The PDK used here is ASAP7 with modified .lib files: the timing, capacitance and power values were changed, while the .lef, .gds and wire RC files are unchanged. All results below are for the modified .lib, and differ from what the original PDK gives.

[src/rtl/branch_unit_if.sv]
// Fetch-lookup and EX-resolution bus of the branch unit.
// master: the pipeline side (drives lookups and resolving branches).
// slave:  the branch unit (returns predictions and resolution results).
interface branch_unit_if #(
  parameter int XLEN = 32,
  parameter int PC_W = 32
);
  // Fetch-side lookup
  logic            if_valid;
  logic [PC_W-1:0] if_pc;
  logic            pred_valid;
  logic            pred_taken;

  // EX-side resolution
  logic            ex_valid;
  logic [2:0]      ex_op;
  logic [XLEN-1:0] ex_c;
  logic [PC_W-1:0] ex_pc;
  logic            ex_pred_taken;
  logic            res_valid;
  logic            res_taken;
  logic            res_mispredict;

  modport master (
    output if_valid, if_pc, ex_valid, ex_op, ex_c, ex_pc, ex_pred_taken,
    input  pred_valid, pred_taken, res_valid, res_taken, res_mispredict
  );

  modport slave (
    input  if_valid, if_pc, ex_valid, ex_op, ex_c, ex_pc, ex_pred_taken,
    output pred_valid, pred_taken, res_valid, res_taken, res_mispredict
  );
endinterface

[src/rtl/branch_unit.sv]
// Branch resolution and prediction unit.
// - Resolves branch conditions at EX from the ALU difference ex_c (signed).
// - Direct-mapped BHT of 2-bit saturating counters indexed by pc[IDX_W+1:2].
// - Registered prediction to fetch and registered resolution/mispredict flags.
// Optional feature macro: BRANCH_STATS_EN adds stat_branches/stat_mispredicts.
// Condition codes mirror the core's BR_* encodings:
//   NO=0, NE=1, EQ=2, GE=3, LT=4, GO=5, 6/7 undefined (behave as NO).
module branch_unit #(
  parameter int XLEN      = 32,
  parameter int PC_W      = 32,
  parameter int BHT_DEPTH = 64
) (
  input  logic               clk,
  input  logic               rst_n,
  branch_unit_if.slave       bus
`ifdef BRANCH_STATS_EN
  ,
  output logic [31:0]        stat_branches,
  output logic [31:0]        stat_mispredicts
`endif
);

  localparam int IDX_W = $clog2(BHT_DEPTH);

  localparam logic [2:0] BR_NO = 3'd0;
  localparam logic [2:0] BR_NE = 3'd1;
  localparam logic [2:0] BR_EQ = 3'd2;
  localparam logic [2:0] BR_GE = 3'd3;
  localparam logic [2:0] BR_LT = 3'd4;
  localparam logic [2:0] BR_GO = 3'd5;

  localparam logic [1:0] CTR_RESET = 2'b01;  // weakly not-taken

  logic [1:0]       bht [BHT_DEPTH];
  logic [IDX_W-1:0] if_idx;
  logic [IDX_W-1:0] ex_idx;
  logic             ex_cond;      // op is conditional (may train the BHT)
  logic             ex_taken;     // actual direction of the resolving branch
  logic             ex_mispredict;
  logic [1:0]       ctr_next;
  logic             unused_pc_bits;

  assign if_idx = bus.if_pc[IDX_W+1:2];
  assign ex_idx = bus.ex_pc[IDX_W+1:2];

  // PC bits outside the index field carry no information for an untagged BHT.
  assign unused_pc_bits = ^{bus.if_pc[PC_W-1:IDX_W+2], bus.if_pc[1:0],
                            bus.ex_pc[PC_W-1:IDX_W+2], bus.ex_pc[1:0]};

  // Decode the condition code and evaluate the branch direction.
  always_comb begin
    ex_cond  = 1'b0;
    ex_taken = 1'b0;
    unique case (bus.ex_op)
      BR_NO: ex_taken = 1'b0;
      BR_NE: begin ex_cond = 1'b1; ex_taken = (bus.ex_c != '0);     end
      BR_EQ: begin ex_cond = 1'b1; ex_taken = (bus.ex_c == '0);     end
      BR_GE: begin ex_cond = 1'b1; ex_taken = ~bus.ex_c[XLEN-1];    end
      BR_LT: begin ex_cond = 1'b1; ex_taken =  bus.ex_c[XLEN-1];    end
      BR_GO: ex_taken = 1'b1;
      default: ex_taken = 1'b0;
    endcase
    ex_mispredict = ex_taken ^ bus.ex_pred_taken;
  end

  // Saturating counter step for the entry being trained.
  always_comb begin
    ctr_next = bht[ex_idx];
    if (ex_taken) begin
      if (bht[ex_idx] != 2'b11) ctr_next = bht[ex_idx] + 2'b01;
    end else begin
      if (bht[ex_idx] != 2'b00) ctr_next = bht[ex_idx] - 2'b01;
    end
  end

  // BHT storage: trained by valid conditional resolutions only.
  // NOTE: the table lives in flops and is reset so every entry starts weakly
  // not-taken; a RAM macro could not offer this without an init sweep.
  always_ff @(posedge clk or negedge rst_n) begin
    if (!rst_n) begin
      for (int i = 0; i < BHT_DEPTH; i++) bht[i] <= CTR_RESET;
    end else if (bus.ex_valid && ex_cond) begin
      bht[ex_idx] <= ctr_next;
    end
  end

  // Registered prediction to fetch.
  // NOTE: non-blocking writes mean a same-cycle lookup of the entry being
  // trained reads the pre-update counter (read-before-write, no bypass).
  always_ff @(posedge clk or negedge rst_n) begin
    if (!rst_n) begin
      bus.pred_valid <= 1'b0;
      bus.pred_taken <= 1'b0;
    end else begin
      bus.pred_valid <= bus.if_valid;
      bus.pred_taken <= bus.if_valid & bht[if_idx][1];
    end
  end

  // Registered resolution result, all flags qualified by ex_valid.
  always_ff @(posedge clk or negedge rst_n) begin
    if (!rst_n) begin
      bus.res_valid      <= 1'b0;
      bus.res_taken      <= 1'b0;
      bus.res_mispredict <= 1'b0;
    end else begin
      bus.res_valid      <= bus.ex_valid;
      bus.res_taken      <= bus.ex_valid & ex_taken;
      bus.res_mispredict <= bus.ex_valid & ex_mispredict;
    end
  end

`ifdef BRANCH_STATS_EN
  // Saturating event counters, stepping together with the res_* registers.
  always_ff @(posedge clk or negedge rst_n) begin
    if (!rst_n) begin
      stat_branches    <= '0;
      stat_mispredicts <= '0;
    end else begin
      if (bus.ex_valid && ex_cond && stat_branches != '1)
        stat_branches <= stat_branches + 32'd1;
      if (bus.ex_valid && ex_mispredict && stat_mispredicts != '1)
        stat_mispredicts <= stat_mispredicts + 32'd1;
    end
  end
`endif

endmodule

[src/flat_wrapper.sv]
// flat-port wrapper written by rule: the top's interface ports become plain ports
module branch_unit_flat 
#(
  parameter int XLEN      = 32,
  parameter int PC_W      = 32,
  parameter int BHT_DEPTH = 64
)
  (clk, rst_n, bus_if_valid, bus_if_pc, bus_ex_valid, bus_ex_op, bus_ex_c, bus_ex_pc, bus_ex_pred_taken, bus_pred_valid, bus_pred_taken, bus_res_valid, bus_res_taken, bus_res_mispredict);
  branch_unit_if #(.XLEN(XLEN), .PC_W(PC_W)) bus_i ();
  input  logic clk;
  input  logic rst_n;
  input wire logic [$bits(bus_i.if_valid)-1:0] bus_if_valid;
  input wire logic [$bits(bus_i.if_pc)-1:0] bus_if_pc;
  input wire logic [$bits(bus_i.ex_valid)-1:0] bus_ex_valid;
  input wire logic [$bits(bus_i.ex_op)-1:0] bus_ex_op;
  input wire logic [$bits(bus_i.ex_c)-1:0] bus_ex_c;
  input wire logic [$bits(bus_i.ex_pc)-1:0] bus_ex_pc;
  input wire logic [$bits(bus_i.ex_pred_taken)-1:0] bus_ex_pred_taken;
  output wire logic [$bits(bus_i.pred_valid)-1:0] bus_pred_valid;
  output wire logic [$bits(bus_i.pred_taken)-1:0] bus_pred_taken;
  output wire logic [$bits(bus_i.res_valid)-1:0] bus_res_valid;
  output wire logic [$bits(bus_i.res_taken)-1:0] bus_res_taken;
  output wire logic [$bits(bus_i.res_mispredict)-1:0] bus_res_mispredict;
  assign bus_i.if_valid = bus_if_valid;
  assign bus_i.if_pc = bus_if_pc;
  assign bus_i.ex_valid = bus_ex_valid;
  assign bus_i.ex_op = bus_ex_op;
  assign bus_i.ex_c = bus_ex_c;
  assign bus_i.ex_pc = bus_ex_pc;
  assign bus_i.ex_pred_taken = bus_ex_pred_taken;
  assign bus_pred_valid = bus_i.pred_valid;
  assign bus_pred_taken = bus_i.pred_taken;
  assign bus_res_valid = bus_i.res_valid;
  assign bus_res_taken = bus_i.res_taken;
  assign bus_res_mispredict = bus_i.res_mispredict;
  branch_unit #(.XLEN(XLEN), .PC_W(PC_W), .BHT_DEPTH(BHT_DEPTH)) u_core (.clk(clk), .rst_n(rst_n), .bus(bus_i));
endmodule
[config.mk]
export PLATFORM = asap7
export DESIGN_NAME = branch_unit_flat
export DESIGN_NICKNAME = d
export VERILOG_FILES = /design/src/rtl/branch_unit_if.sv /design/src/rtl/branch_unit.sv /design/src/flat_wrapper.sv
export SDC_FILE = /design/constraint.sdc
export NUM_CORES = 1
export LEC_CHECK = 0
export BC_NLDM_LIB_FILES = /design/modified/asap7sc7p5t_AO_RVT_FF_nldm_211120.lib /design/modified/asap7sc7p5t_INVBUF_RVT_FF_nldm_220122.lib /design/modified/asap7sc7p5t_OA_RVT_FF_nldm_211120.lib /design/modified/asap7sc7p5t_SIMPLE_RVT_FF_nldm_211120.lib /design/modified/asap7sc7p5t_SEQ_RVT_FF_nldm_220123.lib
export BUFFER_PORTS_ARGS = -buffer_cell BUFx4_ASAP7_75t_R
export CORE_AREA = 1 1 16.1 17.8
export CORNER = BC
export DETAILED_ROUTE_END_ITERATION = 10
export DIE_AREA = 0 0 17.1 18.8
export PLACE_DENSITY = 0.71
export SYNTH_ARGS = -nofsm -noshare
export SYNTH_HDL_FRONTEND = slang
export SYNTH_SLANG_ARGS = --single-unit
[constraint.sdc]
# times in ps, capacitances in fF
create_clock -name clk -period 570 [get_ports clk]
set_input_delay 57 -clock clk [delete_from_list [all_inputs] [get_ports clk]]
set_output_delay 57 -clock clk [all_outputs]
set_load 0.5 [all_outputs]
[asap7_excerpts/config.mk]
# Some lines of asap7/config.mk
# A value set with ?= is a default, which the design's own settings replace.
export DONT_USE_CELLS          = *x1p*_ASAP7* *xp*_ASAP7*
export DONT_USE_CELLS          += SDF* ICG*
export IO_PLACER_H             ?= M4
export IO_PLACER_V             ?= M5
export PLACE_DENSITY ?= 0.60
export MIN_ROUTING_LAYER       ?= M2
export MIN_CLK_ROUTING_LAYER   ?= M4
export MAX_ROUTING_LAYER       ?= M7
[asap7_excerpts/tech.lef]
# Some lines of asap7/lef/asap7_tech_1x_201209.lef
LAYER M2
  TYPE ROUTING ;
  DIRECTION HORIZONTAL ;
  WIDTH 0.018 ;
  PITCH 0.045 0.036 ;
END M2
LAYER M3
  TYPE ROUTING ;
  DIRECTION VERTICAL ;
  PITCH 0.036 ;
  WIDTH 0.018 ;
END M3
LAYER M4
  TYPE ROUTING ;
  DIRECTION HORIZONTAL ;
  PITCH 0.048 ;
  WIDTH 0.024 ;
END M4
LAYER M5
  TYPE ROUTING ;
  DIRECTION VERTICAL ;
  PITCH 0.048 ;
  WIDTH 0.024 ;
END M5
LAYER M6
  TYPE ROUTING ;
  DIRECTION HORIZONTAL ;
  PITCH 0.064 ;
  WIDTH 0.032 ;
END M6
LAYER M7
  TYPE ROUTING ;
  DIRECTION VERTICAL ;
  PITCH 0.064 ;
  WIDTH 0.032 ;
  TYPE ROUTING ;
  DIRECTION VERTICAL ;
END M7
# Some lines of asap7/lef/asap7sc7p5t_28_R_1x_220121a.lef
SITE asap7sc7p5t
  CLASS CORE ;
  SIZE 0.054 BY 0.270 ;
END asap7sc7p5t
[asap7_excerpts/setRC.tcl]
# Some lines of asap7/setRC.tcl
# kohm/um and fF/um, for estimates until the routed wires are extracted.
set_layer_rc -layer M2 -resistance 4.62311E-02 -capacitance 1.84542E-01
set_layer_rc -layer M3 -resistance 3.63251E-02 -capacitance 1.53955E-01
set_layer_rc -layer M4 -resistance 2.03083E-02 -capacitance 1.89434E-01
set_layer_rc -layer M5 -resistance 1.93005E-02 -capacitance 1.71593E-01
set_layer_rc -layer M6 -resistance 1.18619E-02 -capacitance 1.76146E-01
set_layer_rc -layer M7 -resistance 1.25311E-02 -capacitance 1.47030E-01
set_wire_rc -signal -resistance 3.23151E-02 -capacitance 1.73323E-01
set_wire_rc -clock -resistance 5.13971E-02 -capacitance 1.44549E-01
[asap7_excerpts/modified/cells.lib]
/* modified .lib (not the original values) */
/* An excerpt, not the whole library; the values are the modified ones that the flow read. It holds,
   for a selection of cell families, the type with the most total area after synthesis (run 1). Some
   cells of the worst setup path after layout (run 1) are included. Delay tables are given for some
   arcs of that path, cut to the rows and columns near its slews and loads. Of an arc's conditions,
   only those that set its delay on the path are kept. The other tables are samples, cut to their
   first index points. Units and nominal conditions, the same in each file, are given once. Other
   cells, attributes and tables are omitted. */
/* /design/modified/asap7sc7p5t_AO_RVT_FF_nldm_211120.lib (modified) */
library (asap7sc7p5t_AO_RVT_FF_nldm_211120) {
  delay_model : table_lookup;
  capacitive_load_unit (1,ff);
  leakage_power_unit : "1pW";
  time_unit : "1ps";
  voltage_unit : "1V";
  nom_voltage : 0.77;
  lu_table_template (delay_template_7x7_x1) {
    variable_1 : input_net_transition;
    variable_2 : total_output_net_capacitance;
  }
  cell (AO21x1_ASAP7_75t_R) {
    area : 0.08748;
    leakage_power () {
      value : 57.4106;
    }
    pin (Y) {
      direction : output;
      function : "(A1 * A2) + (B)";
      timing () {
        related_pin : "A1";
        timing_sense : positive_unate;
        timing_type : combinational;
        cell_rise (delay_template_7x7_x1) {
          index_1 ("5, 10, 20");
          index_2 ("0.72, 1.44, 2.88");
          values ( \
            "10.5827, 12.535, 16.0319", \
            "11.3363, 13.2917, 16.7839", \
            "12.5839, 14.5751, 18.1045" \
          );
        }
      }
    }
    pin (A1) {
      direction : input;
      capacitance : 0.77501;
      rise_capacitance : 0.77501;
      fall_capacitance : 0.764496;
    }
    pin (A2) {
      direction : input;
      capacitance : 0.792716;
      rise_capacitance : 0.792716;
      fall_capacitance : 0.792501;
    }
    pin (B) {
      direction : input;
      capacitance : 0.793079;
      rise_capacitance : 0.783523;
      fall_capacitance : 0.793079;
    }
  }
}
/* /design/modified/asap7sc7p5t_INVBUF_RVT_FF_nldm_220122.lib (modified) */
library (asap7sc7p5t_INVBUF_RVT_FF_nldm_211120) {
  lu_table_template (delay_template_7x7_x1) {
    variable_1 : input_net_transition;
    variable_2 : total_output_net_capacitance;
  }
  cell (BUFx2_ASAP7_75t_R) {
    area : 0.0729;
    leakage_power () {
      value : 100.895;
    }
    pin (Y) {
      direction : output;
      function : "A";
    }
    pin (A) {
      direction : input;
      capacitance : 0.703991;
      rise_capacitance : 0.703991;
      fall_capacitance : 0.703581;
    }
  }
  cell (BUFx4_ASAP7_75t_R) {
    area : 0.10206;
    pin (Y) {
      direction : output;
      function : "A";
      timing () {
        related_pin : "A";
        timing_sense : positive_unate;
        timing_type : combinational;
        cell_fall (delay_template_7x7_x1) {
          index_1 ("5, 10");
          index_2 ("46.08, 92.16");
          values ( \
            "34.7455, 54.7256", \
            "35.9143, 55.8896" \
          );
        }
      }
    }
    pin (A) {
      direction : input;
      capacitance : 0.709999;
      rise_capacitance : 0.709999;
      fall_capacitance : 0.709417;
    }
  }
  cell (INVx1_ASAP7_75t_R) {
    area : 0.04374;
    leakage_power () {
      value : 22.179;
    }
    pin (Y) {
      direction : output;
      function : "!A";
      timing () {
        related_pin : "A";
        timing_sense : negative_unate;
        timing_type : combinational;
        cell_rise (delay_template_7x7_x1) {
          index_1 ("5, 10, 20");
          index_2 ("0.72, 1.44");
          values ( \
            "6.07471, 8.38454", \
            "7.80342, 10.3514", \
            "10.2499, 13.6344" \
          );
        }
      }
    }
    pin (A) {
      direction : input;
      capacitance : 0.820459;
      rise_capacitance : 0.820414;
      fall_capacitance : 0.820459;
    }
  }
}
/* /design/modified/asap7sc7p5t_OA_RVT_FF_nldm_211120.lib (modified) */
library (asap7sc7p5t_OA_RVT_FF_nldm_211120) {
  lu_table_template (delay_template_7x7_x1) {
    variable_1 : input_net_transition;
    variable_2 : total_output_net_capacitance;
  }
  power_lut_template (power_template_7x7_x1) {
    variable_1 : input_transition_time;
    variable_2 : total_output_net_capacitance;
  }
  cell (OA211x2_ASAP7_75t_R) {
    area : 0.11664;
    pin (Y) {
      direction : output;
      function : "(A1 * B * C) + (A2 * B * C)";
      timing () {
        related_pin : "A1";
        timing_sense : positive_unate;
        timing_type : combinational;
        cell_fall (delay_template_7x7_x1) {
          index_1 ("10, 20, 40, 80");
          index_2 ("1.44, 2.88, 5.76");
          values ( \
            "32.2672, 36.128, 42.3957", \
            "35.2415, 39.079, 45.3297", \
            "40.8902, 44.802, 51.1044", \
            "49.587, 53.6665, 60.2093" \
          );
        }
      }
      timing () {
        related_pin : "A2";
        timing_sense : positive_unate;
        timing_type : combinational;
        cell_fall (delay_template_7x7_x1) {
          index_1 ("10, 20, 40, 80, 160, 320");
          index_2 ("1.44, 2.88");
          values ( \
            "32.5093, 36.3542", \
            "36.731, 40.5763", \
            "44.5116, 48.3254", \
            "56.1268, 60.1743", \
            "72.925, 77.3464", \
            "97.715, 102.608" \
          );
        }
      }
    }
    pin (A1) {
      direction : input;
      capacitance : 0.817161;
      rise_capacitance : 0.810325;
      fall_capacitance : 0.817161;
    }
    pin (A2) {
      direction : input;
      capacitance : 0.861333;
      rise_capacitance : 0.860801;
      fall_capacitance : 0.861333;
    }
    pin (B) {
      direction : input;
      capacitance : 0.659896;
      rise_capacitance : 0.659896;
      fall_capacitance : 0.649739;
    }
    pin (C) {
      direction : input;
      capacitance : 0.675364;
      rise_capacitance : 0.675364;
      fall_capacitance : 0.663104;
    }
  }
  cell (OA21x2_ASAP7_75t_R) {
    area : 0.10206;
    leakage_power () {
      value : 65.1162;
    }
    pin (Y) {
      direction : output;
      function : "(A1 * B) + (A2 * B)";
      timing () {
        related_pin : "A2";
        timing_sense : positive_unate;
        timing_type : combinational;
        cell_fall (delay_template_7x7_x1) {
          index_1 ("40, 80, 160");
          index_2 ("1.44, 2.88");
          values ( \
            "35.8501, 39.3659", \
            "45.194, 48.8843", \
            "58.2178, 62.2403" \
          );
        }
      }
      internal_power () {
        related_pin : "B";
        when : "(!A1 * A2)";
        rise_power (power_template_7x7_x1) {
          index_1 ("5, 10");
          index_2 ("1.44, 2.88");
          values ( \
            "0.13266, 0.138799", \
            "0.129055, 0.134787" \
          );
        }
      }
    }
    pin (A1) {
      direction : input;
      capacitance : 0.933719;
      rise_capacitance : 0.921281;
      fall_capacitance : 0.933719;
    }
    pin (A2) {
      direction : input;
      capacitance : 0.97922;
      rise_capacitance : 0.97922;
      fall_capacitance : 0.979116;
    }
    pin (B) {
      direction : input;
      capacitance : 0.960845;
      rise_capacitance : 0.960845;
      fall_capacitance : 0.950171;
    }
  }
}
/* /design/modified/asap7sc7p5t_SIMPLE_RVT_FF_nldm_211120.lib (modified) */
library (asap7sc7p5t_SIMPLE_RVT_FF_nldm_250407) {
  lu_table_template (delay_template_7x7) {
    variable_1 : input_net_transition;
    variable_2 : total_output_net_capacitance;
  }
  power_lut_template (power_template_7x7) {
    variable_1 : input_transition_time;
    variable_2 : total_output_net_capacitance;
  }
  cell (AND3x1_ASAP7_75t_R) {
    area : 0.08748;
    cell_leakage_power : 55.4548;
    leakage_power () {
      value : 55.4548;
    }
    pin (Y) {
      direction : output;
      function : "(A * B * C)";
      timing () {
        related_pin : "A";
        timing_sense : positive_unate;
        timing_type : combinational;
        cell_rise (delay_template_7x7) {
          index_1 ("5, 10");
          index_2 ("0.72, 1.44, 2.88");
          values ( \
            "12.6672, 14.7259, 18.2413", \
            "13.677, 15.7243, 19.2343" \
          );
        }
      }
    }
    pin (A) {
      direction : input;
      capacitance : 0.908118;
      rise_capacitance : 0.906867;
      fall_capacitance : 0.908118;
    }
    pin (B) {
      direction : input;
      capacitance : 0.851301;
      rise_capacitance : 0.851301;
      fall_capacitance : 0.835774;
    }
    pin (C) {
      direction : input;
      capacitance : 0.89713;
      rise_capacitance : 0.89713;
      fall_capacitance : 0.880534;
    }
  }
  cell (MAJx2_ASAP7_75t_R) {
    area : 0.13122;
    cell_leakage_power : 137.678;
    leakage_power () {
      value : 137.678;
    }
    pin (Y) {
      direction : output;
      function : "(A * B) + (A * C) + (B * C)";
      timing () {
        related_pin : "C";
        timing_sense : positive_unate;
        timing_type : combinational;
        when : "(!A * B)";
        cell_fall (delay_template_7x7) {
          index_1 ("5, 10, 20, 40");
          index_2 ("5.76, 11.52, 23.04");
          values ( \
            "20.7138, 26.5029, 37.3275", \
            "21.7861, 27.5798, 38.4028", \
            "23.7132, 29.5093, 40.3391", \
            "26.939, 32.7834, 43.628" \
          );
        }
      }
    }
    pin (A) {
      direction : input;
      capacitance : 0.732699;
      rise_capacitance : 0.732699;
      fall_capacitance : 0.732359;
    }
    pin (B) {
      direction : input;
      capacitance : 1.38828;
      rise_capacitance : 1.37601;
      fall_capacitance : 1.38828;
    }
    pin (C) {
      direction : input;
      capacitance : 1.19554;
      rise_capacitance : 1.19271;
      fall_capacitance : 1.19554;
    }
  }
  cell (NAND2x1_ASAP7_75t_R) {
    area : 0.08748;
    cell_leakage_power : 78.1344;
    leakage_power () {
      value : 78.1344;
    }
    pin (Y) {
      direction : output;
      function : "(!A) + (!B)";
      timing () {
        related_pin : "A";
        timing_sense : negative_unate;
        timing_type : combinational;
        cell_rise (delay_template_7x7) {
          index_1 ("5, 10");
          index_2 ("0.72, 1.44, 2.88");
          values ( \
            "9.22838, 11.6111, 16.2427", \
            "11.1788, 13.5758, 18.2389" \
          );
        }
      }
      internal_power () {
        related_pin : "B";
        rise_power (power_template_7x7) {
          index_1 ("5, 10");
          index_2 ("0.72, 1.44");
          values ( \
            "0.246042, 0.269004", \
            "0.224405, 0.244327" \
          );
        }
      }
    }
    pin (A) {
      direction : input;
      capacitance : 1.62926;
      rise_capacitance : 1.62926;
      fall_capacitance : 1.57842;
    }
    pin (B) {
      direction : input;
      capacitance : 1.63163;
      rise_capacitance : 1.6292;
      fall_capacitance : 1.63163;
    }
  }
  cell (NOR2x1_ASAP7_75t_R) {
    area : 0.08748;
    cell_leakage_power : 51.8364;
    leakage_power () {
      value : 51.8364;
    }
    pin (Y) {
      direction : output;
      function : "(!A * !B)";
      timing () {
        related_pin : "A";
        timing_sense : negative_unate;
        timing_type : combinational;
        cell_rise (delay_template_7x7) {
          index_1 ("5, 10, 20");
          index_2 ("0.72, 1.44");
          values ( \
            "7.07036, 9.03887", \
            "8.34035, 10.3717", \
            "9.97651, 12.3984" \
          );
        }
      }
    }
    pin (A) {
      direction : input;
      capacitance : 1.39448;
      rise_capacitance : 1.34752;
      fall_capacitance : 1.39448;
    }
    pin (B) {
      direction : input;
      capacitance : 1.41336;
      rise_capacitance : 1.41336;
      fall_capacitance : 1.41085;
    }
  }
  cell (OR2x4_ASAP7_75t_R) {
    area : 0.11664;
    pin (Y) {
      direction : output;
      function : "(A) + (B)";
      timing () {
        related_pin : "B";
        timing_sense : positive_unate;
        timing_type : combinational;
        cell_fall (delay_template_7x7) {
          index_1 ("20, 40");
          index_2 ("2.88, 5.76");
          values ( \
            "31.9578, 35.2785", \
            "38.8895, 42.2126" \
          );
        }
      }
    }
    pin (A) {
      direction : input;
      capacitance : 0.567286;
      rise_capacitance : 0.555176;
      fall_capacitance : 0.567286;
    }
    pin (B) {
      direction : input;
      capacitance : 0.566204;
      rise_capacitance : 0.566204;
      fall_capacitance : 0.565635;
    }
  }
  cell (OR3x1_ASAP7_75t_R) {
    area : 0.08748;
    cell_leakage_power : 42.956;
    leakage_power () {
      value : 42.956;
    }
    pin (Y) {
      direction : output;
      function : "(A) + (B) + (C)";
    }
    pin (A) {
      direction : input;
      capacitance : 0.647158;
      rise_capacitance : 0.647158;
      fall_capacitance : 0.645942;
    }
    pin (B) {
      direction : input;
      capacitance : 0.607055;
      rise_capacitance : 0.595445;
      fall_capacitance : 0.607055;
    }
    pin (C) {
      direction : input;
      capacitance : 0.639805;
      rise_capacitance : 0.626831;
      fall_capacitance : 0.639805;
    }
  }
  cell (OR5x2_ASAP7_75t_R) {
    area : 0.13122;
    pin (Y) {
      direction : output;
      function : "(A) + (B) + (C) + (D) + (E)";
      timing () {
        related_pin : "C";
        timing_sense : positive_unate;
        timing_type : combinational;
        cell_fall (delay_template_7x7) {
          index_1 ("10, 20");
          index_2 ("1.44, 2.88, 5.76");
          values ( \
            "44.0084, 48.1687, 54.8081", \
            "46.0841, 50.237, 56.878" \
          );
        }
      }
    }
    pin (A) {
      direction : input;
      capacitance : 0.56159;
      rise_capacitance : 0.56159;
      fall_capacitance : 0.560104;
    }
    pin (B) {
      direction : input;
      capacitance : 0.517318;
      rise_capacitance : 0.506064;
      fall_capacitance : 0.517318;
    }
    pin (C) {
      direction : input;
      capacitance : 0.515348;
      rise_capacitance : 0.503411;
      fall_capacitance : 0.515348;
    }
    pin (D) {
      direction : input;
      capacitance : 0.515226;
      rise_capacitance : 0.502547;
      fall_capacitance : 0.515226;
    }
    pin (E) {
      direction : input;
      capacitance : 0.556779;
      rise_capacitance : 0.543371;
      fall_capacitance : 0.556779;
    }
  }
  cell (TIEHIx1_ASAP7_75t_R) {
    area : 0.04374;
    cell_leakage_power : 0.67458;
    leakage_power () {
      value : 0.67458;
    }
    pin (H) {
      direction : output;
      function : "1";
    }
  }
  cell (XOR2x2_ASAP7_75t_R) {
    area : 0.16038;
    cell_leakage_power : 102.518;
    leakage_power () {
      value : 102.518;
    }
    pin (Y) {
      direction : output;
      function : "(A * !B) + (!A * B)";
      timing () {
        related_pin : "A";
        timing_sense : non_unate;
        timing_type : combinational;
        cell_rise (delay_template_7x7) {
          index_1 ("5, 10");
          index_2 ("1.44, 2.88, 5.76");
          values ( \
            "26.7568, 29.7514, 34.849", \
            "28.4565, 31.4558, 36.5524" \
          );
        }
      }
    }
    pin (A) {
      direction : input;
      capacitance : 1.30453;
      rise_capacitance : 1.20352;
      fall_capacitance : 1.30453;
    }
    pin (B) {
      direction : input;
      capacitance : 1.41708;
      rise_capacitance : 1.41708;
      fall_capacitance : 1.40851;
    }
  }
}
/* /design/modified/asap7sc7p5t_SEQ_RVT_FF_nldm_220123.lib (modified) */
library (asap7sc7p5t_SEQ_RVT_FF_nldm_220123) {
  lu_table_template (delay_template_7x7) {
    variable_1 : input_net_transition;
    variable_2 : total_output_net_capacitance;
  }
  power_lut_template (passive_power_template_7x1) {
    variable_1 : input_transition_time;
  }
  cell (DFFASRHQNx1_ASAP7_75t_R) {
    area : 0.37908;
    leakage_power () {
      value : 165.884;
    }
    pin (QN) {
      direction : output;
      function : "IQN";
      timing () {
        related_pin : "CLK";
        timing_sense : non_unate;
        timing_type : rising_edge;
        cell_rise (delay_template_7x7) {
          index_1 ("5, 10");
          index_2 ("0.72, 1.44");
          values ( \
            "45.8104, 50.19", \
            "47.6892, 52.0812" \
          );
        }
      }
    }
    pin (CLK) {
      direction : input;
      capacitance : 0.583656;
      rise_capacitance : 0.583656;
      fall_capacitance : 0.583431;
      internal_power () {
        when : "(!D * !RESETN * !SETN * !QN)";
        rise_power (passive_power_template_7x1) {
          index_1 ("5, 10");
          values ( \
            "0.31443, 0.30988" \
          );
        }
      }
    }
    pin (D) {
      direction : input;
      capacitance : 0.723178;
      rise_capacitance : 0.723178;
      fall_capacitance : 0.719793;
    }
    pin (RESETN) {
      direction : input;
      capacitance : 0.931374;
      rise_capacitance : 0.931374;
      fall_capacitance : 0.928351;
    }
    pin (SETN) {
      direction : input;
      capacitance : 1.35077;
      rise_capacitance : 1.34805;
      fall_capacitance : 1.35077;
    }
    ff (IQN,IQNN) {
      clear : "!SETN";
      clocked_on : "CLK";
      next_state : "!D";
      preset : "!RESETN";
    }
  }
}
# results with the modified .lib
==> Yosys cells after proc, flatten, opt, wreduce, memory -nomap -nowiden <==
Index checks and enable logic that the tools add are counted.
{ "op_classes": {"bitwise": 7, "add_sub_neg": 2, "order_cmp": 3, "mux": 14, "n_eq_ne": 6, "reduce_logical": 6} }
{ "ops": {"columns": ["operator", "count"], "rows": [
  ["bitwise mux 128 bit", 1],
  ["logical NOT 32 bit", 1],
  ["nonzero test 32 bit", 1],
  ["binary-select mux 2 bit (select 6 bit)", 2],
  ["2-to-1 mux 2 bit", 8],
  ["greater-or-equal comparator 7 bit (second input constant)", 2],
  ["inverter 6 -> 7 bit", 2],
  ["demux 2 bit (select 6 bit)", 1],
  ["less-than comparator 7 x 1 -> 1 bit (second input constant)", 1],
  ["equality test 3 x 2 -> 1 bit (second input constant)", 2],
  ["equality test 3 bit (second input constant)", 2],
  ["case mux 1 bit (5 select lines)", 1],
  ["OR reduction 4 bit", 1],
  ["bitwise AND 1 bit", 3],
  ["equality test 3 x 1 -> 1 bit (second input constant)", 1],
  ["adder 2 x 1 -> 2 bit (second input constant)", 1],
  ["logical AND 1 bit", 2],
  ["inequality test 2 bit (second input constant)", 1],
  ["nonzero test 2 bit", 1],
  ["subtractor 2 x 1 -> 2 bit (second input constant)", 1],
  ["2-to-1 mux 1 bit", 1],
  ["inverter 1 bit", 1],
  ["XOR 1 bit", 1]
]} }
{ "word_totals": {"in_bits": 104, "elab_cells": 107, "regBits": 133} }

==> Logic depth before layout (Yosys ltp) <==
Gate-level depths: netlist (run 1).
{ "logic_depth": {"word_depth": 8, "ltp_mapped": 14, "depth_no_buf": 8} }

==> Least setup slack after synthesis (run 1) <==
No wires, ideal clock.
{ "synth_timing": {"path_type": "input to register", "start": "input bus_ex_pc[2]", "end": "register u_core.bht[113] (netlist bit)", "cell_stages": 10, "t_arrival_ps": 348.9, "required_ps": 562.5, "path_buffers": 2, "setup_time_ps": 7.5, "path_slack_ps": 213.6, "cell_sequence": "BUFx12f NAND2x1 OA211x2 OA211x2 OA211x2 OR5x2 OAI21x1 OAI21x1 BUFx6f OA21x2"} }
{ "synth_between": {"elab_chain_cells": 8, "word_cells_on_any_way": 17, "classes_between": "2 x add/sub; 2 x order compare; 1 x eq/ne; 9 x mux; 1 x bitwise; 2 x reduce/logical"} }
{ "synth_lines": {"columns": ["element", "line_no", "rtl"], "rows": [
  ["from (decl)", "flat_wrapper.sv:17", "input wire logic [$bits(bus_i.ex_pc)-1:0] bus_ex_pc;"],
  ["inverter 6 -> 7 bit (implied by the code) *", null, null],
  ["binary-select mux 2 bit (select 6 bit)", "branch_unit.sv:68, branch_unit.sv:70, branch_unit.sv:72", null],
  ["2-to-1 mux 2 bit (implied by the code) (2 in a row)", "branch_unit.sv:68, branch_unit.sv:70, branch_unit.sv:72", null],
  ["subtractor 2 x 1 -> 2 bit (tied with other cells)", "branch_unit.sv:72", "if (bht[ex_idx] != 2'b00) ctr_next = bht[ex_idx] - 2'b01;"],
  ["2-to-1 mux 2 bit (on tied branches)", "branch_unit.sv:72, branch_unit.sv:70", null],
  ["2-to-1 mux 2 bit", "branch_unit.sv:69", "if (ex_taken) begin"],
  ["bitwise mux 128 bit *", "branch_unit.sv:83", "bht[ex_idx] <= ctr_next;"],
  ["to (signal, indexed assignment)", "branch_unit.sv:83", null],
  ["to (decl)", "branch_unit.sv:34", "logic [1:0] bht [BHT_DEPTH];"]
]} }
Mark *: on every way between the ends. The rest lies on a longest branch, timed or not. The select of a mux whose other input is x is not followed.
A chain may end at the register's enable or synchronous reset.

==> Final worst setup path (run 1) <==
{ "layout_timing": {"start": "input bus_ex_pc[2]", "end": "register u_core.bht[100] (netlist bit)"} }
The elaborated chain is that of the path after synthesis.

==> The excerpt's cells in the synthesized netlist (run 1) <==
{ "synth_cells_by_type": {"columns": ["lib_cell", "count", "area_um2"], "rows": [
  ["DFFASRHQNx1", 133, 50.418],
  ["NAND2x1", 184, 16.096],
  ["OA21x2", 134, 13.676],
  ["AO21x1", 96, 8.398],
  ["OA211x2", 69, 8.048],
  ["BUFx2", 57, 4.155],
  ["INVx1", 88, 3.849],
  ["OR3x1", 28, 2.449],
  ["AND3x1", 18, 1.575],
  ["NOR2x1", 16, 1.400],
  ["XOR2x2", 1, 0.160],
  ["MAJx2", 1, 0.131],
  ["OR5x2", 1, 0.131],
  ["OR2x4", 1, 0.117],
  ["TIEHIx1", 1, 0.044],
  ["other types (24)", 100, 12.641],
  ["total", 928, 123.288]
]} }

==> Slew, load and delay along the final worst setup path (run 1) <==
With extracted wires. A load is pins plus wire; the timer also models wire resistance, so a delay can differ from the table's value at that load.
{ "layout_path_start": {"path_type": "input to register", "port_arrival_ps": 57.0} }
{ "layout_arcs": {"columns": ["lib_cell", "pins", "edge_in_out", "input_wire_delay_ps", "input_slew_ps", "load_fF", "arc_delay_ps"], "rows": [
  ["BUFx4", "A to Y", "fall to fall", 0.1, 0.2, 85.10, 22.3],
  ["OA211x2", "A2 to Y", "fall to fall", 68.9, 221.5, 1.43, 82.4],
  ["OA211x2", "A1 to Y", "fall to fall", 0.2, 21.5, 1.24, 35.1],
  ["OA211x2", "A2 to Y", "fall to fall", 0.1, 18.4, 1.00, 34.9],
  ["OR5x2", "C to Y", "fall to fall", 0.1, 14.4, 4.23, 52.0],
  ["OR2x4", "B to Y", "fall to fall", 0.3, 25.9, 1.32, 32.2],
  ["MAJx2", "C to Y", "fall to fall", 0.1, 10.3, 16.23, 29.6],
  ["BUFx6f", "A to Y", "fall to fall", 0.3, 39.8, 38.65, 19.2],
  ["OA21x2", "A2 to Y", "fall to fall", 14.4, 52.9, 1.04, 37.9]
]} }
{ "layout_path_end": {"t_arrival_ps": 487.2, "required_ps": 609.3, "path_slack_ps": 122.1} }

# results with the modified .lib
==> results of run 1 <==
## path summary, 6_finish.rpt
path                                     start                    end  slack, ps  cells after the start
worst max-delay path              bus_ex_pc[2]        u_core.bht[100]        122                      9
worst min-delay path              bus_if_valid  u_core.bus.pred_valid          5                      1
worst max register to register  u_core.bht[33]        u_core.bht[100]        176                      9
worst min register to register  u_core.bht[42]         u_core.bht[42]         66                      2
max in group asynchronous                rst_n        u_core.bht[122]        455                      2
min in group asynchronous                rst_n         u_core.bht[51]          6                      1
## layout make-up
cell class                 count  area (µm²)  share of cell area (%)
timing repair buffer          69       7.261                   5.219
clock inverter                 8      0.7582                  0.5450
sequential                   133       50.42                   36.24
inverter                      89       3.907                   2.809
tap                          122       3.558                   2.557
clock buffer                  24       5.497                   3.951
tie                          133       5.817                   4.182
multi-input combinational    629       61.91                   44.50
## through the flow
stage | std cells | hold WS, ps | power [mW] | area [µm²]
after global placement | 1174 | 57.60 | 0.6791 | 132.4
after floorplan | 1060 | 25.02 | 0.6405 | 129.1
final | 1207 | 5.188 | 1.068 | 139.1
after detailed placement | 1174 | 57.63 | 0.6812 | 132.4
after global routing | 1207 | 2.757 | 1.092 | 139.1
after CTS | 1206 | 3.352 | 1.065 | 138.7
## report_power, final
group | switching [mW] | internal, mW | leakage [nW]
Sequential | 0.0503 | 0.335 | 13.6
Clock | 0.185 | 0.201 | 6.59
Combinational | 0.184 | 0.112 | 44.1
## critical path, cell delays in order
cell,delay (ps)
BUFx4,22
OA211x2,82
OA211x2,35
OA211x2,35
OR5x2,52
OR2x4,32
MAJx2,30
BUFx6f,19
OA21x2,38
## cells by family after synthesis
group	after synthesis
AND/OR/NAND/NOR	285
other	1
AO/OA/AOI/OAI	342
buffers and inverters	165
flip-flops	133
adder cells (fa/ha/maj)	1
XOR/XNOR	1
## cell usage in the layout (no fill, tap or decap), types with 3 or more instances in the layout
cell / instances
INVx4: 5
OR2x2: 3
OR4x1: 9
AO21x1: 96
AND2x2: 13
OA21x2: 134
INVx1: 88
BUFx24: 4
AND4x1: 3
TIEHIx1: 133
DFFASRHQNx1: 133
OA22x2: 3
OAI21x1: 4
BUFx10: 16
OAI22x1: 14
AO32x1: 10
OR5x1: 5
NAND2x1: 184
AO221x1: 4
AND3x1: 18
OR3x1: 28
AND2x4: 3
AOI22x1: 3
BUFx3: 11
BUFx4: 57
NOR2x1: 16
OA211x2: 69
## sequential cells by signal, summed over array words and instances (netlist names)
name and cells:
u_core.bht 128, u_core.bus.pred_taken 1, u_core.bus.pred_valid 1, u_core.bus.res_mispredict 1, u_core.bus.res_taken 1, u_core.bus.res_valid 1
## routing by layer
layer  vias up  global-route usage [%]
M1        3339                       -
M2        5313                   26.79
M3         687                   22.43
M4          42                   2.582
M5           0                   1.954
M6           0                       0
M7           -                       0
==> results.cfg, run 1 <==
[route]
routed_wl_mm = 2.939
dr_wl_m3_mm = 1.463
avgRoutedWirePerCell_um = 2.435
wl_m2_mm = 1.080
antenna_left = 0
drcViolationCount = 0
highest_layer = M5
vias = 9381
dr.pass1.iters = 6
first_iter_violations = 213
vias_per_cell = 7.772
wl_m4_um = 363

[run_status]
outcome = complete, no violations

[die]
die-height_um = 18.80
coreArea_um2 = 248.1
num_rows = 61
io_pins = 109
die_w_um = 17.10
dieArea_um2 = 321.5
start_util_pct = 49.69

[synthesis]
synth_top_cell_area_share_pct = 40.89
async_flop_share_pct = 100.0
ys_seq_area_share_pct = 40.89
yosysWarnings = 1
ys_types = 39
syn-cell-area_um2 = 123.3
avgSynthCellArea_um2 = 0.1329
ys_seq_elements = 133
synth-main-ff-cell = DFFASRHQNx1
synth-adder-area-share_pct = 0.1064
synth_cells = 928
synth_simple_gate_area_share_pct = 20.74
synth_comb_area_leader = compound AO/OA/AOI/OAI gates
ys_top_cells_by_area = DFFASRHQNx1 (41%), NAND2x1 (13%), OA21x2 (11%), AO21x1 (6.8%), OA211x2 (6.5%)
synth.most_common_cell = NAND2x1
ys_top_cells_by_count = NAND2x1 (184), OA21x2 (134), DFFASRHQNx1 (133)
synthXorXnorAreaFrac_pct = 0.1301
synth-compound-area-share_pct = 29.23
synth_top_area_cell = DFFASRHQNx1

[global_route]
grt_use_total_pct = 11.00
grt-ovfl-total = 0
grt_max_degree = 102
grt_pass1_wl_mm = 4.389
grt_pass1_vias = 7828

[worst_setup_path]
crit_required_ps = 609
crit_path_max_fanout = 65
cp-end-kind = flop
cp-start-kind = primary input
crit_arrival_ps = 487
worstSetupPathType = in -> reg

[cts]
cts_sinks = 133
clk_pin_slew_ps = 10
numCtsBuffers = 17
cts_hold_buf = 0
cts_resized = 0
clockRootBuffer = BUFx4
cts_htree_levels = 4
cts.path.max_buffers = 2
tritoncts = done
clkLatencyLatePin_ps = 52
postCtsSetupRepairBufs = 0

[timing]
slew_viol_final = 0
skew_ps = 6.545
maxSlewHeadroom_pct = 28.49
rsz0062_at_grt = no
setup_violations = 0
period_minus_slack_ps = 447.9
fin_crit_sh_pct = 78.58
fin_tns_setup_ps = 0
tightestPinTransition_ps = 228.8
final_hold_viol_count = 0
setup_slack_ps = 122.1
fmax_mhz = 2233

[finish]
post-route-util_pct = 56.07
n_antenna_cell = 0
syn2layout_area_growth_pct = 12.84
nFillCells = 1331
fin_nets = 1176
drive_gt1_share_pct = 30.60

[min_path]
hp-class = in -> reg

[power_and_ir_drop]
powerDensity_mw_per_mm2 = 7674
vdd_drop_max_mv = 3.077
p_leak_nw = 64.23

[placed_design]
place_hpwl_mm = 1.872
io_buffers = 56
place_congestion = 0.5759
dpl_worst_slack_ps = 96.43

[flow_run]
drv_cap = 0
(Power assumes the default switching activity.)
==> inputs of run 2 (changes only) <==
--- a/config.mk
+++ b/config.mk
@@ -5,13 +5,14 @@
 export SDC_FILE = /design/constraint.sdc
 export NUM_CORES = 1
 export LEC_CHECK = 0
+export ABC_AREA = 1
 export BC_NLDM_LIB_FILES = /design/modified/asap7sc7p5t_AO_RVT_FF_nldm_211120.lib /design/modified/asap7sc7p5t_INVBUF_RVT_FF_nldm_220122.lib /design/modified/asap7sc7p5t_OA_RVT_FF_nldm_211120.lib /design/modified/asap7sc7p5t_SIMPLE_RVT_FF_nldm_211120.lib /design/modified/asap7sc7p5t_SEQ_RVT_FF_nldm_220123.lib
 export BUFFER_PORTS_ARGS = -buffer_cell BUFx4_ASAP7_75t_R
-export CORE_AREA = 1 1 16.1 17.8
+export CORE_AREA = 1 1 16.7 18.4
 export CORNER = BC
 export DETAILED_ROUTE_END_ITERATION = 10
-export DIE_AREA = 0 0 17.1 18.8
-export PLACE_DENSITY = 0.71
+export DIE_AREA = 0 0 17.7 19.4
+export PLACE_DENSITY = 0.73
 export SYNTH_ARGS = -nofsm -noshare
 export SYNTH_HDL_FRONTEND = slang
 export SYNTH_SLANG_ARGS = --single-unit
==> constraint.sdc (replaced) <==
# times in ps, capacitances in fF
create_clock -name clk -period 410 [get_ports clk]
set_input_delay 41 -clock clk [delete_from_list [all_inputs] [get_ports clk]]
set_output_delay 41 -clock clk [all_outputs]
set_load 0.5 [all_outputs]
# results with the modified .lib
==> run 2 against run 1 <==
Clock-buffer cell count down 1; via count decreased by 1.4%; area after synthesis grew 7.5%; utilization decreased by 1.8 points; global-route usage fell by 1.2 points; die area increased by 6.8%; sequential power rose by 20%; combinational power is 45% higher; non-clock buffer count increased by 8.
==> results.cfg, run 2 <==
[global_route]
grt_pass1_wl_mm = 4.335
grt_use_total_pct = 9.774
grt_pass1_vias = 8433
grt_max_degree = 125
grt-ovfl-total = 0

[route]
vias = 9250
wl_m2_um = 950
vias_per_cell = 7.024
highest_layer = M5
dr.pass1.iters = 4
wl_m4_um = 360
avgRoutedWirePerCell_um = 2.080
routed_wl_mm = 2.739
dr_wl_m3_mm = 1.392
antenna_left = 0
drcViolationCount = 0
first_iter_violations = 183

[cts]
cts_sinks = 133
cts_htree_levels = 4
cts_resized = 0
cts.path.max_buffers = 2
tritoncts = done
clk_pin_slew_ps = 10
clockRootBuffer = BUFx4
numCtsBuffers = 17
clkLatencyLatePin_ps = 53

[worst_setup_path]
crit_arrival_ps = 359
cp-end-kind = flop
path_depth = 13
worst_r2r_endpoint = u_core.bht[79]
crit_required_ps = 438
cpMaxStageDelayCell = AND3x1
cp-start-kind = primary input
crit_path_max_fanout = 36
crit_family = buffers and inverters
crit_end = u_core.bht[79]
path_cells = BUFx4 -> INVx13 -> AND3x1 -> BUFx3 -> AOI22x1 -> AND2x2 -> AOI21x1 -> NOR2x1 -> AND2x2 -> AND2x4 -> AO21x2 -> BUFx6f -> AOI21x1
r2r-start = u_core.bht[37]
rr_worst_depth = 10
startpoint = bus_ex_pc[2]
cp_num_buf_inv = 4
max_stage_delay_ps = 46
worstSetupPathType = in -> reg
r2r_slack_ps = 120

[min_path]
hp-class = in -> reg
min_path_cells = 3

[synthesis]
synthXorXnorAreaFrac_pct = 0.1210
synth-adder-area-share_pct = 0
async_flop_share_pct = 100.0
yosysWarnings = 1
ys_seq_area_share_pct = 38.05
ys_top_cells_by_count = NOR2x1 (171), INVx1 (155), AOI21x1 (152)
avgSynthCellArea_um2 = 0.1319
synth.most_common_cell = NOR2x1
syn-cell-area_um2 = 132.5
synth-compound-area-share_pct = 25.44
synth_top_area_cell = DFFASRHQNx1
synth_top_cell_area_share_pct = 38.05
synth-main-ff-cell = DFFASRHQNx1
ys_top_cells_by_area = DFFASRHQNx1 (38%), AOI21x1 (13%), NOR2x1 (11%), AND3x1 (6.7%), INVx1 (5.1%)
synth_cells = 1005
synth_comb_area_leader = compound AO/OA/AOI/OAI gates
ys_seq_elements = 133
synth_simple_gate_area_share_pct = 24.38
ys_types = 28

[timing]
maxSlewHeadroom_pct = 3.700
rsz0062_at_grt = no
setup_slack_ps = 78.93
fin_crit_sh_pct = 80.75
final_hold_viol_count = 0
tightestPinTransition_ps = 308.2
setup_violations = 0
period_minus_slack_ps = 331.1
fin_tns_setup_ps = 0
slew_viol_final = 0
skew_ps = 7.725
fmax_mhz = 3020

[power_and_ir_drop]
vdd_drop_max_mv = 3.607
p_leak_nw = 65.56
powerDensity_mw_per_mm2 = 9325
finalPower_mw = 1.369

[placed_design]
place_congestion = 0.5714
place_hpwl_mm = 1.841
io_buffers = 56
dpl_worst_slack_ps = 55.57

[flow_run]
drv_cap = 0

[finish]
largest_reg_flops = 128
syn2layout_area_growth_pct = 10.82
n_antenna_cell = 0
drive_gt1_share_pct = 13.29
fin_nets = 1280
largest_register = u_core.bht
layout_common_cells = NOR2x1 (171), INVx1 (155), AOI21x1 (152), DFFASRHQNx1 (133), TIEHIx1 (133)
final_common_cell = NOR2x1

[die]
dieArea_um2 = 343.4
die-height_um = 19.40
io_pins = 109
start_util_pct = 48.97
num_rows = 64
coreArea_um2 = 270.6
die_w_um = 17.70

[run_status]
outcome = complete, no violations
[run 2: worst min-delay path by stage]
stage | slack (ps) | endpoint | from
final | 7 | u_core.bus.pred_valid | bus_if_valid
after global routing | 6 | u_core.bus.res_valid | bus_ex_valid
after CTS | 5 | u_core.bus.res_valid | bus_ex_valid
after detailed placement | 41 | u_core.bus.pred_valid | bus_if_valid
after global placement | 42 | u_core.bus.pred_valid | bus_if_valid
after floorplan | 9 | u_core.bht[0] | rst_n
[run 2: layout make-up]
| cell class | instances | area [µm²] |
|---|---|---|
| Fill cell | 1462 | 123.8 |
| Multi-Input combinational cell | 652 | 66.18 |
| Sequential cell | 133 | 50.42 |
| Timing Repair Buffer | 77 | 7.902 |
| Inverter | 162 | 7.421 |
| Tie cell | 133 | 5.817 |
| Clock buffer | 23 | 4.636 |
| Tap cell | 128 | 3.732 |
| Clock inverter | 9 | 0.7436 |
[run 2: repair_timing]
action                                 4_1_cts  5_1_grt
hold buffers                                 4        0
setup buffers                                0        0
endpoints found under the hold margin        3        0
[run 2: cell families after synthesis]
kind of cell / Yosys count
and+or+nand+nor: 368
AOI/OAI and AO/OA: 283
buffers and inverters: 219
DFF: 133
xor gates and xnor gates: 1
other: 1
[run 2: stage by stage]
stage          instance area [µm²]  cells  hold WS [ps]  utilization [%]
2_1_floorplan                138.3   1137         9.018                -
3_3_place_gp                 141.2   1281         41.51            52.17
3_5_place_dp                 141.2   1281         41.49            52.17
6_report                     146.9   1317         6.672            54.27
4_1_cts                      146.9   1317         4.982            54.27
5_1_grt                      146.9   1317         5.543            54.27
[run 2: where the power goes]
group	switching, mW	internal (mW)	total [mW]	leakage (nW)
Combinational	0.305	0.124	0.429	47.8
Clock	0.247	0.232	0.478	5.46
Sequential	0.0528	0.409	0.462	12.3
Total	0.604	0.765	1.37	65.6
[run 2: worst reg2reg max path, stage by stage, from the launching register on]
cell,delay (ps)
DFFASRHQNx1,68
NAND2x1,24
AND3x1,18
NOR2x1,11
AOI21x1,12
NOR2x1,12
AND2x2,15
AO21x1,14
AO21x2,37
BUFx6f,23
AOI21x1,38
[run 2: metal layers]
metal / global-route usage (%) / vias up
M1: - / 3481
M2: 22.95 / 5126
M6: 0 / 0
M3: 20.21 / 613
M7: 0.06482 / -
M4: 2.757 / 30
M5: 1.597 / 0
==> inputs of run 3 (changes only) <==
==> constraint.sdc (replaced) <==
# times in ps, capacitances in fF
create_clock -name clk -period 289 [get_ports clk]
set_input_delay 28.9 -clock clk [delete_from_list [all_inputs] [get_ports clk]]
set_output_delay 28.9 -clock clk [all_outputs]
set_load 0.5 [all_outputs]
# results with the modified .lib
==> run 3 against run 2 <==
Sequential share of layout area fell by 1.2 points; clock power rose by 70%; non-clock buffer count rose by 38; die area did not move; register-to-register slack got worse by 100 ps; setup slack got worse by 61 ps; sequential power rose by 42%; global-route usage rose by 0.57 points; largest cell class unchanged.
==> results.cfg, run 3 (synthesized netlist as in run 2, its figures left out) <==
[cts]
cts_htree_levels = 4
cts_sinks = 133
cts.path.max_buffers = 2
clockRootBuffer = BUFx4
clkLatencyLatePin_ps = 52
numCtsBuffers = 17
postCtsSetupRepairBufs = 0
clk_pin_slew_ps = 11
tritoncts = done

[timing]
final_hold_viol_count = 0
maxSlewHeadroom_pct = 73.75
setup_violations = 0
slew_viol_final = 0
fin_crit_sh_pct = 93.70
tightestPinTransition_ps = 83.99
fin_tns_setup_ps = 0
period_minus_slack_ps = 270.8
skew_ps = 6.445
fmax_mhz = 3693
rsz0062_at_grt = no

[finish]
largest_register = u_core.bht
layout_common_cells = NOR2x1 (171), INVx1 (155), AOI21x1 (152), DFFASRHQNx1 (133), TIEHIx1 (133)
fin_nets = 1318
drive_gt1_share_pct = 15.97
nFillCells = 1425
syn2layout_area_growth_pct = 14.74
final_common_cell = NOR2x1
n_antenna_cell = 0
largest_reg_flops = 128
post-route-util_pct = 56.19

[die]
start_util_pct = 48.97
die_w_um = 17.70
num_rows = 64
coreArea_um2 = 270.6
dieArea_um2 = 343.4
io_pins = 109
die-height_um = 19.40

[worst_setup_path]
cp-end-kind = flop
crit_arrival_ps = 301
crit_path_max_fanout = 39
cp_num_buf_inv = 2
r2r-start = u_core.bht[101]
cpMaxStageDelayCell = DFFASRHQNx1
path_cells = NAND2x1 -> AND3x1 -> NOR2x1 -> AOI21x1 -> NOR2x1 -> AND2x2 -> AND3x1 -> INVx1 -> AOI21x1 -> BUFx24 -> AOI21x1
startpoint = u_core.bht[101]
crit_family = simple AND/OR/NAND/NOR gates
worstSetupPathType = reg -> reg
crit_required_ps = 320
crit_top_cell = AOI21x1
max_stage_delay_ps = 67
cp-start-kind = flop

[power_and_ir_drop]
power.internal_mw = 1.235
p_leak_nw = 71.33
netSwitchingPower_uw = 860.2
power.share.switching_pct = 41.06
p_seq_share_pct = 31.2
power_frac_comb_pct = 30.0
powerDensity_mw_per_mm2 = 13780
p_clk_share_pct = 38.7
vdd_drop_max_mv = 4.951

[route]
routed_wl_mm = 2.860
wl_m4_um = 355
avgRoutedWirePerCell_um = 2.111
dr_wl_m3_mm = 1.483
antenna_left = 0
first_iter_violations = 189
drcViolationCount = 0
vias_per_cell = 6.989
dr.pass1.iters = 4
vias = 9470
wl_m2_um = 986

[placed_design]
place_hpwl_mm = 2.024
place_congestion = 0.5823
io_buffers = 56

[min_path]
worstHoldStart = bus_ex_valid
hp-class = in -> reg

[global_route]
grt_pass1_vias = 8684
grt_max_degree = 40
grt_pass1_wl_mm = 4.570
grt-ovfl-total = 0
grt_use_total_pct = 10.35

[run_status]
outcome = complete, no violations

[flow_run]
drv_cap = 0
[run 3: changes by cell type in the layout (fill, tap and decap cells not counted)]
cell,change
BUFx24,+4
BUFx3,+29
BUFx2,+5
INVx3,-1
BUFx6f,+2
INVx5,-1
INVx4,-3
BUFx12,+3
[run 3: power by group through the flow]
stage	Sequential [mW]	Combinational, mW	Clock (mW)
after detailed placement	0.663	0.623	0
final	0.654	0.629	0.811
after global routing	0.659	0.659	0.835
after CTS	0.655	0.628	0.817
after floorplan	0.654	0.562	0
after global placement	0.662	0.618	0
[run 3: cell type report]
type                            instances  area [µm²]  share of cell area (%)
Clock buffer                           28       6.576                   4.324
Inverter                              162       7.421                   4.881
Tap cell                              128       3.732                   2.455
Timing Repair Buffer                  115       11.61                   7.633
Tie cell                              133       5.817                   3.826
Multi-Input combinational cell        652       66.18                   43.52
Sequential cell                       133       50.42                   33.16
Clock inverter                          4      0.3062                  0.2014
[run 3: final timing paths]
path	slack, ps	endpoint	depth (start not counted)
setup / recovery	18	u_core.bht[54]	11
min in group asynchronous	7	u_core.bht[2]	4
hold / removal	2	u_core.bus.res_valid	4
max in group asynchronous	184	u_core.bht[32]	5
setup reg to reg	18	u_core.bht[54]	11
hold reg to reg	61	u_core.bht[4]	3
[run 3: layer usage]
metal	part of all wire, %	GRT usage [%]
M2	34	24.39
M3	52	21.60
M4	12	2.623
M5	1.1	1.713
M6	0.070	0
M7	0	0
[run 3: stage by stage]
step           instance area (µm²)  setup WS (ps)  hold slack (ps)  instances  power [mW]
2_1_floorplan                138.3          60.60           -3.082       1137       1.217
3_3_place_gp                 144.4          17.37            29.37       1313       1.279
3_5_place_dp                 144.4          16.86            29.41       1313       1.286
4_1_cts                      152.0          34.19           0.2890       1354       2.099
5_1_grt                      152.1          16.58           0.7451       1355       2.154
6_report                     152.1          18.21            2.075       1355       2.095
[run 3: worst reg2reg max path: stages (launching register included)]
cell and delay [ps]:
DFFASRHQNx1 67, NAND2x1 24, AND3x1 17, NOR2x1 12, AOI21x1 12, NOR2x1 12, AND2x2 16, AND3x1 13
INVx1 11, AOI21x1 14, BUFx24 21, AOI21x1 33
[run 3: what timing repair did]
action / 4_1_cts / 5_1_grt
hold endpoints to repair: 45 / 1
gates resized for setup: 0 / 0
hold buffers: 9 / 1
